==> src/rtl/victim_pkg.sv <==
// Shared sizing and helpers for the victim-cache tag store.
package victim_pkg;

  localparam int NUM_ENTRIES   = 8;
  localparam int IDX_W         = 3;
  localparam int DEFAULT_TAG_W = 8;

  function automatic logic [3:0] popcount8(input logic [NUM_ENTRIES-1:0] v);
    logic [3:0] sum;
    sum = 4'd0;
    for (int i = 0; i < NUM_ENTRIES; i++) begin
      sum = sum + {3'b000, v[i]};
    end
    return sum;
  endfunction

endpackage

==> src/rtl/prio_enc8_3.sv <==
// Lowest-set-bit priority encoder: index of the lowest set request bit plus an any-set flag.
module prio_enc8_3
  import victim_pkg::*;
(
  input  logic [NUM_ENTRIES-1:0] req,
  output logic [IDX_W-1:0]       idx,
  output logic                   any
);

  // Scanning downward lets the lowest set bit be written last and win.
  always_comb begin
    idx = '0;
    any = 1'b0;
    for (int i = NUM_ENTRIES - 1; i >= 0; i--) begin
      if (req[i]) begin
        idx = IDX_W'(i);
        any = 1'b1;
      end
    end
  end

endmodule

==> src/rtl/victim_tag_store.sv <==
// Eight-entry fully associative victim tag store with lowest-index hit select,
// lowest-free insert placement and round-robin replacement when full.
module victim_tag_store
  import victim_pkg::*;
#(
  parameter int TAG_W = DEFAULT_TAG_W
) (
  input  logic             clk,
  input  logic             reset,
  input  logic             lookup_valid,
  input  logic [TAG_W-1:0] lookup_tag,
  input  logic             lookup_take,
  input  logic             insert_valid,
  input  logic [TAG_W-1:0] insert_tag,
  output logic             hit_valid,
  output logic             hit,
  output logic [IDX_W-1:0] hit_sel,
  output logic             evict_valid,
  output logic [TAG_W-1:0] evict_tag,
  output logic [3:0]       count,
  output logic             full
);

  logic [NUM_ENTRIES-1:0] valid;
  logic [TAG_W-1:0]       tags [NUM_ENTRIES];
  logic [IDX_W-1:0]       rr_ptr;

  logic [NUM_ENTRIES-1:0] match_vec;
  logic [NUM_ENTRIES-1:0] dup_vec;
  logic [IDX_W-1:0]       hit_idx;
  logic                   any_hit;
  logic [IDX_W-1:0]       free_idx;
  logic                   any_free;

  logic                   take_do;
  logic                   ins_do;
  logic                   ins_evict;
  logic [IDX_W-1:0]       ins_idx;
  logic [NUM_ENTRIES-1:0] valid_nxt;

  always_comb begin
    match_vec = '0;
    dup_vec   = '0;
    for (int i = 0; i < NUM_ENTRIES; i++) begin
      match_vec[i] = valid[i] && (tags[i] == lookup_tag);
      dup_vec[i]   = valid[i] && (tags[i] == insert_tag);
    end
  end

  prio_enc8_3 u_hit_enc (
    .req (match_vec),
    .idx (hit_idx),
    .any (any_hit)
  );

  prio_enc8_3 u_free_enc (
    .req (~valid),
    .idx (free_idx),
    .any (any_free)
  );

  // All decisions use pre-edge state; an insert into the slot being taken wins.
  always_comb begin
    take_do   = lookup_valid && lookup_take && any_hit;
    ins_do    = insert_valid && !(|dup_vec);
    ins_evict = ins_do && !any_free;
    ins_idx   = any_free ? free_idx : rr_ptr;
    valid_nxt = valid;
    if (take_do) valid_nxt[hit_idx] = 1'b0;
    if (ins_do)  valid_nxt[ins_idx] = 1'b1;
  end

  always_ff @(posedge clk or posedge reset) begin
    if (reset) begin
      valid       <= '0;
      rr_ptr      <= '0;
      hit_valid   <= 1'b0;
      hit         <= 1'b0;
      hit_sel     <= '0;
      evict_valid <= 1'b0;
      evict_tag   <= '0;
      count       <= 4'd0;
      full        <= 1'b0;
    end else begin
      valid       <= valid_nxt;
      count       <= popcount8(valid_nxt);
      full        <= &valid_nxt;
      hit_valid   <= lookup_valid;
      hit         <= lookup_valid && any_hit;
      evict_valid <= ins_evict;
      if (lookup_valid) begin
        hit_sel <= any_hit ? hit_idx : '0;
      end
      if (ins_evict) begin
        evict_tag <= tags[rr_ptr];
        rr_ptr    <= rr_ptr + 3'd1;
      end
    end
  end

  // Tag payload is qualified by valid, so it carries no reset.
  always_ff @(posedge clk) begin
    if (ins_do) begin
      tags[ins_idx] <= insert_tag;
    end
  end

endmodule

==> config.mk <==
export PLATFORM = ihp-sg13g2
export DESIGN_NAME = victim_tag_store
export DESIGN_NICKNAME = d
export VERILOG_FILES = /design/src/rtl/victim_pkg.sv /design/src/rtl/prio_enc8_3.sv /design/src/rtl/victim_tag_store.sv
export SDC_FILE = /design/constraint.sdc
export NUM_CORES = 1
export LEC_CHECK = 0
export ABC_AREA = 1
export BUFFER_PORTS_ARGS = -buffer_cell sg13g2_buf_2
export CAP_MARGIN = 25
export CORE_UTILIZATION = 35
export DETAILED_ROUTE_END_ITERATION = 7
export PLACE_DENSITY = 0.49
export SLEW_MARGIN = 5
export SYNTH_ARGS = -nofsm -noshare
export SYNTH_HDL_FRONTEND = slang
export SYNTH_SLANG_ARGS = --single-unit
==> constraint.sdc <==
create_clock -name clk -period 2.9 [get_ports clk]
set_input_delay 0.29 -clock clk [delete_from_list [all_inputs] [get_ports clk]]
set_output_delay 0.29 -clock clk [all_outputs]
set_load 0.01 [all_outputs]
==> flow_metrics.tcl, run 1 <==
set metrics [dict create \
    worst_slack_ns 0.373 \
    wl_metal2_um 15200 \
    globalRouteOverflowTotal 0 \
    start_util 0.356 \
    route.metal4.wl_um 1950 \
    drc_errors 0 \
    synth_top_area_frac 0.368 \
    drv_slew 0 \
    coreArea_um2 34800 \
    cts_sinks 93 \
    crit_path_start_kind "input pin" \
    wl_um 34900 \
    worst-setup-path-type "in -> reg" \
    taps 0 \
    worstPathMaxFanout 8 \
    syn2layout_area_growth_pct 11.9 \
    vias 6850 \
    hold_viol 0 \
    power.density_nw_per_um2 542 \
    grt_use_total 0.0951 \
    stdcell_count 1101 \
    outcome "finished with violations" \
    die_h_um 223 \
    drv_cap 0 \
    cts_tree "built" \
    cts-resized-gates 0 \
    cts_setup_buffers 0 \
    drive_above_1_share 0.0890 \
    nets 1121 \
    vdd_drop_max_mv 9.41 \
    diodes 0 \
    dr_wl_metal3_um 17600 \
    tightest_slew_ns 0.280 \
    grt_max_degree 17 \
    end_kind "flop" \
    avgSynthCellArea_um2 12.8 \
    grt_pass1_wl_um 50900 \
    violations "fanout limit" \
    cp_data_required_time_ns 3.09 \
    rsz0062_at_grt "false" \
    grt_pass1_vias 6798 \
    clockRootBuffer "buf_8" \
    clk-insertion-delay-late_ns 0.31 \
    via_per_inst 6.22 \
    post-synth-top-area-cell "dfrbpq_1" \
    die_width_um 223 \
    cts_max_path_buffers 2 \
    die_area_um2 49700 \
    dr.pass1.iters 5 \
    yosys-top-cells-count "203 x nand2_1, 106 x o21ai_1, 104 x nor2_1, 93 x dfrbpq_1, 92 x inv_1" \
    holdBufCountCts 0 \
    avgRoutedWirePerCell_um 31.7 \
    htreeDepth 4 \
    dp.cells 1081 \
    fmax_mhz 396 \
    portBuffers 39 \
    synth_flop_cell "dfrbpq_1" \
    hold_path_class "in -> reg" \
    ant_nets 0 \
    cp.arrival_ns 2.72 \
    row_count 49 \
    synth_area_um2 12400 \
    numCtsBuffers 17 \
    tns_ns 0 \
    clk_pin_slew_ns 0.03 \
    dpl_worst_slack_ns 0.118 \
    skew_ns 0.00673 \
    drt_iter0_drc 441 \
    drv_fanout 1 \
    synth.yosys.seq_area_share 0.368 \
    synthTopCellsByArea "dfrbpq_1 37%, nand2_1 12%, o21ai_1 7.8%" \
    synth_most_common_cell "nand2_1" \
    ys_seq_elements 93 \
    finalCriticalPeriod_ns 2.53 \
    place_congestion 0.607 \
    dp.final_hpwl_um 28200 \
    ios 40 \
    ys.warnings.count 1 \
    final-setup-viol-count 0 \
    synthCells 964 \
    slew_headroom 0.888 \
    power.leakage_nw 1350 \
    synth_cell_types 36 \
    utilization 0.398 \
    period_share 0.872 \
    antenna_found_initial 0 \
]
logic make-up after synthesis:
kind of cell           count (synthesis)  synth area share
AND/OR/NAND/NOR                      437             0.283
AO/OA/AOI/OAI                        194             0.152
other                                  1          0.000587
multiplexers                           7            0.0103
buffers and inverters                164             0.106
XOR/XNOR                              68            0.0798
flip-flops                            93             0.368
metrics by stage:
step           total power, W  area [um2]  hold slack, ns
2_1_floorplan         0.00520       12800           0.278
3_5_place_dp          0.00621       13100           0.280
6_report              0.00750       13800           0.123
4_1_cts               0.00749       13800          0.0880
3_3_place_gp          0.00622       13100           0.280
5_1_grt               0.00801       13800          0.0840
layout by cell type (no fill, tap or decap), drive strengths merged, types with 3 or more instances in the layout:
cell type	Yosys	routed
nand2b	7	7
nor2b	14	14
nand3b	5	5
a21oi	53	53
nand4	5	5
mux2	7	7
a22oi	19	19
nor4	5	5
inv	101	104
tiehi	1	64
and2	4	4
xnor2	40	40
xor2	28	28
a221oi	13	13
o21ai	106	106
buf	63	134
nand3	52	52
nand2	216	216
nor3	17	17
dfrbpq	93	93
a21o	3	3
nor2	110	110
critical path: stages:
cell	delay (ns)
buf_2	0.15
inv_8	0.06
buf_1	0.16
nor2_1	0.09
nor2_1	0.07
nand2_1	0.07
nor2_1	0.07
nand3_1	0.09
nand2_1	0.07
nor2_2	0.07
nand2_2	0.05
nand3_1	0.16
nor3_1	0.20
nand2_1	0.10
a21oi_2	0.11
nand3_1	0.13
nand3_1	0.08
nand3_1	0.16
nand2_1	0.08
nand2_2	0.06
nand3_1	0.06
nand2_2	0.07
nor2b_2	0.08
nand3_1	0.10
nand2_1	0.07
nand2_2	0.04
state kept, by name, indices dropped and copies added (netlist names):
name         flops
count            4
evict_valid      1
hit_sel          3
rr_ptr           3
tags            64
hit              1
valid            8
hit_valid        1
evict_tag        8
worst paths after layout:
path                               startpoint      endpoint  slack (ns)  cells after the start
worst max-delay path            lookup_tag[4]      count[2]        0.37                     26
worst min-delay path             lookup_valid     hit_valid        0.12                      1
worst max register to register     tags[7][7]      count[2]        0.38                     27
worst min register to register   evict_tag[7]  evict_tag[7]        0.29                      2
max in group asynchronous               reset     rr_ptr[2]        2.12                      4
min in group asynchronous               reset      count[1]        0.26                      2
cell type report:
cell class              count  area [um2]
tie cells                  64         464
flip-flops and latches     93        4560
fillers                  2307       20900
clock inverters             3        16.3
multi-input cells         706        6500
repair buffers            117         953
clock buffers              17         749
inverters                 101         599
routing by layer:
metal | track usage | part of all wire | vias to the layer above
Metal3 | 0.174 | 0.50 | 258
Metal1 | - | - | 3404
Metal4 | 0.00186 | 0.056 | 16
Metal2 | 0.207 | 0.44 | 3172
Metal5 | 0 | 0.0029 | -
power by group:
group	total (W)	internal [W]	switching, W
logic	0.00303	0.00118	0.00184
clock network	0.00125	0.000830	0.000421
registers	0.00323	0.00261	0.000613
total	0.00750	0.00462	0.00288
Power figures use the tool's default switching activity.
==> run 2: changes to the inputs <==
--- a/config.mk
+++ b/config.mk
@@ -5,10 +5,10 @@
 export SDC_FILE = /design/constraint.sdc
 export NUM_CORES = 1
 export LEC_CHECK = 0
-export ABC_AREA = 1
 export BUFFER_PORTS_ARGS = -buffer_cell sg13g2_buf_2
 export CAP_MARGIN = 25
 export CORE_UTILIZATION = 35
+export CTS_CLUSTER_DIAMETER = 150
 export DETAILED_ROUTE_END_ITERATION = 7
 export PLACE_DENSITY = 0.49
 export SLEW_MARGIN = 5
==> run 2 against run 1 <==
  * The run still ends with fanout limit unresolved
  * Die area fell by 4.0%
  * Critical path depth fell by 13
  * Global-route usage fell by 2.5 points
  * Non-clock buffer count fell by 31
  * Synthesized area fell by 4.8%
  * Combinational power fell by 9.6%
  * Clock skew fell by 0.0030 ns
  * Final area fell by 9.2%
  * Synthesized cell count fell by 38%
  * Critical endpoint is now count[1]
  * Largest power group unchanged
==> flow_metrics.tcl, run 2 <==
set metrics [dict create \
    outcome "finished with violations" \
    violations "fanout limit" \
    vias 4529 \
    final_common_cell "dfrbpq_1" \
    holdBufCountCts 0 \
    avgRoutedWirePerCell_um 34.9 \
    synth_compound_area_frac 0.0401 \
    p_clk_frac 0.175 \
    grt_pass1_vias 4785 \
    rsz0062_at_grt "false" \
    drt_iter0_drc 263 \
    globalRouteOverflowTotal 0 \
    worst-setup-path-type "reg -> reg" \
    cpPeakStageDelay_ns 0.34 \
    row_count 48 \
    fill_cells 2090 \
    route.metal4.wl_um 592 \
    drv_cap 0 \
    power.density_nw_per_um2 563 \
    ys_seq_elements 93 \
    largest_reg_flops 64 \
    dr.max_layer_used "Metal5" \
    synthCells 593 \
    die_area_um2 47700 \
    skew_ns 0.00373 \
    wl_metal2_um 12300 \
    cpMostUsedCell "xnor2_1" \
    grt_use_total 0.0705 \
    multiInputGateArea_um2 5970 \
    top_register "tags" \
    seqCellArea_um2 4560 \
    taps 0 \
    place_congestion 0.502 \
    die_width_um 218 \
    drv_fanout 1 \
    ys.warnings.count 1 \
    pwr-share-comb 0.387 \
    worstPathMaxFanout 5 \
    clk-insertion-delay-late_ns 0.30 \
    fmax_mhz 403 \
    coreArea_um2 33200 \
    yosys-top-cells-count "93 x dfrbpq_1, 79 x xor2_1, 63 x xnor2_1, 57 x mux2_1, 22 x nand2_1" \
    hold_path_class "in -> reg" \
    whs_ns 0.114 \
    diodes 0 \
    synth_comb_area_leader "XOR/XNOR gates" \
    finalCriticalPeriod_ns 2.48 \
    synth.yosys.seq_area_share 0.387 \
    synth_simple_gate_area_frac 0.139 \
    placed_cell_area_um2 11800 \
    synth_cell_types 37 \
    cp.arrival_ns 2.65 \
    cpMaxStageDelayCell "nor4_2" \
    layout_common_cells "93 x dfrbpq_1, 79 x xor2_1, 64 x tiehi, 63 x xnor2_1, 57 x mux2_1" \
    post-synth-top-area-cell "dfrbpq_1" \
    synth_flop_cell "dfrbpq_1" \
    dr_wl_metal3_um 11700 \
    drive_above_1_share 0.112 \
    antenna_found_initial 0 \
    avgSynthCellArea_um2 19.9 \
    ios 40 \
    drc_errors 0 \
    synthTopCellsByArea "dfrbpq_1 39%, xor2_1 9.7%, mux2_1 8.8%" \
    startpoint "tags[1][7]" \
    clockRootBuffer "buf_8" \
    synth_top_area_frac 0.387 \
    cts_max_path_buffers 2 \
    final-setup-viol-count 0 \
    tightest_slew_ns 0.452 \
    end_kind "flop" \
    numCtsBuffers 17 \
    min_from "lookup_valid" \
    dpl_worst_slack_ns 0.215 \
    syn2layout_area_growth_pct 6.67 \
    cp_top_family "simple AND/OR/NAND/NOR gates" \
    critical_path_buf_inv_count 1 \
    clk_pin_slew_ns 0.03 \
    grt_pass1_wl_um 36800 \
    dr.pass1.iters 5 \
    crit_path_cell_trace "xnor2_1 -> nand4_1 -> nor4_2 -> nor3_2 -> a21o_1 -> o21ai_1 -> xor2_1 -> xnor2_1 -> buf_1 -> nor4_1 -> or2_1 -> nor4_1 -> xnor2_1" \
    period_share 0.855 \
    ant_nets 0 \
    start_util 0.355 \
    nets 728 \
    worst_slack_ns 0.420 \
    p_seq_frac 0.438 \
    synth_xor_area_frac 0.175 \
    cts_setup_buffers 0 \
    vdd_drop_max_mv 7.07 \
    slew_headroom 0.820 \
    biggestRegsByFlops "tags: 64 flops, evict_tag: 8 flops, valid: 8 flops" \
    portBuffers 39 \
    cp_data_required_time_ns 3.07 \
    reg2reg_from "tags[1][7]" \
    synth_mux_area_frac 0.153 \
    power.switching_fraction 0.308 \
    synth_most_common_cell "dfrbpq_1" \
    wl_um 24700 \
    dp.final_hpwl_um 19500 \
    cts_tree "built" \
    crit_path_start_kind "flop" \
    tns_ns 0 \
    htreeDepth 4 \
    p_int_w 0.00489 \
    drv_slew 0 \
    power.leakage_nw 1360 \
    hold_viol 0 \
    via_per_inst 6.40 \
    cts-resized-gates 0 \
    post-route-cell-area_um2 12600 \
    grt_max_degree 17 \
    p_sw_w 0.00218 \
    cts_sinks 93 \
    synth_area_um2 11800 \
    die_h_um 218 \
]
## run 2: cell types whose count changed after synthesis, sizes merged, moves of 20 or more
cell   delta
a21oi    -38
inv      -87
o21ai    -85
xor2     +51
nor2     -95
mux2     +58
xnor2    +23
nand2   -194
nand3    -42
nor4     +20
## run 2: worst reg2reg max path, delay by kind of cell (launching register included)
family,cells,stage delay [ns]
compound gates,2,0.26
simple gates,6,1.12
flops,1,0.24
xor+xnor,4,0.57
buf+inv,1,0.16
## run 2: layout make-up
type | count | share of cell area
sequential | 93 | 0.363
clock buffer | 17 | 0.0597
timing repair buffer | 86 | 0.0571
multi-input combinational | 431 | 0.476
tie | 64 | 0.0370
inverter | 14 | 0.00650
clock inverter | 3 | 0.00130
## run 2: worst paths after layout
kind	end	slack [ns]	depth (start not counted)
max	count[1]	0.42	13
min	hit_valid	0.11	1
max reg2reg	count[1]	0.42	13
min reg2reg	evict_tag[2]	0.28	2
max in group asynchronous	valid[2]	2.10	4
min in group asynchronous	hit_sel[1]	0.29	2
## run 2: per-stage QoR
stage	total power (W)	utilization	std cells
2_1_floorplan	0.00515	-	656
3_3_place_gp	0.00584	0.355	688
3_5_place_dp	0.00585	0.355	688
4_1_cts	0.00711	0.379	708
5_1_grt	0.00747	0.379	708
6_report	0.00707	0.379	708
## run 2: logic make-up after synthesis
| group | count (synthesis) |
|---|---|
| DFF | 93 |
| and+or+nand+nor | 161 |
| buffers and inverters | 68 |
| muxes | 81 |
| xor gates and xnor gates | 142 |
| other | 1 |
| AOI/OAI and AO/OA | 47 |
## run 2: routing by layer
| metal | GRT usage | vias up |
|---|---|---|
| Metal1 | - | 2316 |
| Metal2 | 0.165 | 2125 |
| Metal3 | 0.121 | 86 |
| Metal4 | 0.000924 | 2 |
| Metal5 | 0 | - |
## run 2: power by group through the flow
stage,Clock [W],Sequential [W],Combinational (W)
after CTS,0.00126,0.00310,0.00274
after global routing,0.00131,0.00317,0.00300
after floorplan,0,0.00292,0.00223
final,0.00124,0.00310,0.00274
after global placement,0,0.00311,0.00272
after detailed placement,0,0.00312,0.00273
==> run 3: changes to the inputs <==
--- a/config.mk
+++ b/config.mk
@@ -7,11 +7,13 @@
 export LEC_CHECK = 0
 export BUFFER_PORTS_ARGS = -buffer_cell sg13g2_buf_2
 export CAP_MARGIN = 25
+export CELL_PAD_IN_SITES_DETAIL_PLACEMENT = 1
+export CELL_PAD_IN_SITES_GLOBAL_PLACEMENT = 2
 export CORE_UTILIZATION = 35
 export CTS_CLUSTER_DIAMETER = 150
 export DETAILED_ROUTE_END_ITERATION = 7
-export PLACE_DENSITY = 0.49
-export SLEW_MARGIN = 5
+export PLACE_DENSITY = 0.65
+export SLEW_MARGIN = 10
 export SYNTH_ARGS = -nofsm -noshare
 export SYNTH_HDL_FRONTEND = slang
 export SYNTH_SLANG_ARGS = --single-unit
==> run 3 against run 2 <==
  * The flow still finishes with violations (fanout limit)
  * Die area did not move
  * Hold slack got worse by 0.0066 ns
  * Combinational power hardly changed
  * Global-route usage up 0.53 points
  * Core utilization about the same
  * First-iteration DRC count shrank 28%
  * Flip-flop and latch count unchanged
  * Critical endpoint is now count[2]
  * Largest cell class unchanged
==> flow_metrics.tcl, run 3 (synthesis results as in run 2) <==
set metrics [dict create \
    drv_fanout 1 \
    via_per_inst 6.35 \
    power.leakage_nw 1300 \
    coreArea_um2 33200 \
    slew_headroom 0.850 \
    vdd_drop_max_mv 7.34 \
    taps 0 \
    grt_pass1_wl_um 39400 \
    clockRootBuffer "buf_8" \
    drive_above_1_share 0.114 \
    largest_reg_flops 64 \
    globalRouteOverflowTotal 0 \
    drv_slew 0 \
    fmax_mhz 396 \
    cts_setup_buffers 0 \
    drc_errors 0 \
    clk_pin_slew_ns 0.03 \
    clk-insertion-delay-late_ns 0.30 \
    portBuffers 39 \
    holdBufCountCts 0 \
    outcome "finished with violations" \
    grt_max_degree 17 \
    hold_path_class "in -> reg" \
    reg2reg_from "tags[0][3]" \
    cts_max_path_buffers 2 \
    numCtsBuffers 17 \
    place_congestion 0.532 \
    grt_pass1_vias 5083 \
    tightest_slew_ns 0.377 \
    regToRegSetupSlack_ns 0.38 \
    endpoint "count[2]" \
    avgRoutedWirePerCell_um 36.7 \
    drt_iter0_drc 189 \
    worstPathMaxFanout 8 \
    cts_sinks 93 \
    worst-setup-path-type "in -> reg" \
    diodes 0 \
    drv_cap 0 \
    period_share 0.872 \
    top_register "tags" \
    rsz0062_at_grt "false" \
    row_count 48 \
    start_util 0.355 \
    startpoint "insert_tag[5]" \
    cp.arrival_ns 2.71 \
    violations "fanout limit" \
    vias 4511 \
    crit_path_start_kind "input pin" \
    die_width_um 218 \
    r2r_end "count[2]" \
    cts_tree "built" \
    power.density_nw_per_um2 565 \
    ios 40 \
    wl_metal2_um 13800 \
    end_kind "flop" \
    power.total_w 0.00710 \
    die_h_um 218 \
    nets 730 \
    dp.final_hpwl_um 20500 \
    final-setup-viol-count 0 \
    htreeDepth 4 \
    syn2layout_area_growth_pct 6.70 \
    route.metal4.wl_um 520 \
    hold_viol 0 \
    wl_um 26100 \
    hold_depth 1 \
    dr_wl_metal3_um 11700 \
    layout_common_cells "93 x dfrbpq_1, 79 x xor2_1, 64 x tiehi, 63 x xnor2_1, 57 x mux2_1" \
    ant_nets 0 \
    die_area_um2 47700 \
    biggestRegsByFlops "tags: 64 flops, evict_tag: 8 flops, valid: 8 flops" \
    skew_ns 0.00479 \
    tns_ns 0 \
    cts-resized-gates 0 \
    finalCriticalPeriod_ns 2.53 \
    antenna_found_initial 0 \
    dr.pass1.iters 4 \
    final_common_cell "dfrbpq_1" \
    reg2reg_depth 12 \
    cp_data_required_time_ns 3.08 \
    grt_use_total 0.0759 \
]
-- run 3: critical path: stages --
cell and delay [ns]:
buf_2 0.12, buf_2 0.17, xor2_1 0.13, nor4_1 0.30, nand4_1 0.19, and4_1 0.15, nand2b_1 0.13, o21ai_1 0.19
xor2_1 0.14, xnor2_1 0.25, xnor2_1 0.28, a221oi_1 0.13, o21ai_1 0.11, and3_1 0.13
-- run 3: through the flow --
stage	setup slack, ns	hold slack, ns	instance area (um2)	instances	util
5_1_grt	0.0867	0.0714	12600	710	0.379
4_1_cts	0.402	0.0811	12600	710	0.379
2_1_floorplan	0.663	0.287	12200	656	-
3_3_place_gp	0.158	0.271	11800	690	0.356
6_report	0.373	0.107	12600	710	0.379
3_5_place_dp	0.138	0.276	11800	690	0.356
-- run 3: cell type report --
type | instances | area (um2)
Timing Repair Buffer | 88 | 720
Clock buffer | 17 | 749
Multi-Input combinational cell | 431 | 5970
Sequential cell | 93 | 4560
Tie cell | 64 | 464
Fill cell | 2267 | 20600
Clock inverter | 3 | 16.3
Inverter | 14 | 81.6
-- run 3: power breakdown --
part           total (W)  switching, W  internal, W
Sequential       0.00312      0.000518      0.00260
Combinational    0.00274       0.00128      0.00146
Clock            0.00124      0.000407     0.000829
-- run 3: worst min path at each step --
stage | from | endpoint | slack, ns
after detailed placement | evict_tag[5] | evict_tag[5] | 0.28
final | lookup_valid | hit_valid | 0.11
after CTS | lookup_valid | hit_valid | 0.08
after global routing | lookup_valid | hit_valid | 0.07
after global placement | evict_tag[7] | evict_tag[7] | 0.27
after floorplan | evict_tag[0] | evict_tag[0] | 0.29
-- run 3: layer usage --
| layer | vias up | part of all wire | GRT usage |
|---|---|---|---|
| Metal4 | 0 | 0.020 | 0.00139 |
| Metal1 | 2321 | - | - |
| Metal3 | 63 | 0.45 | 0.121 |
| Metal2 | 2127 | 0.53 | 0.188 |
| Metal5 | - | 0 | 0 |
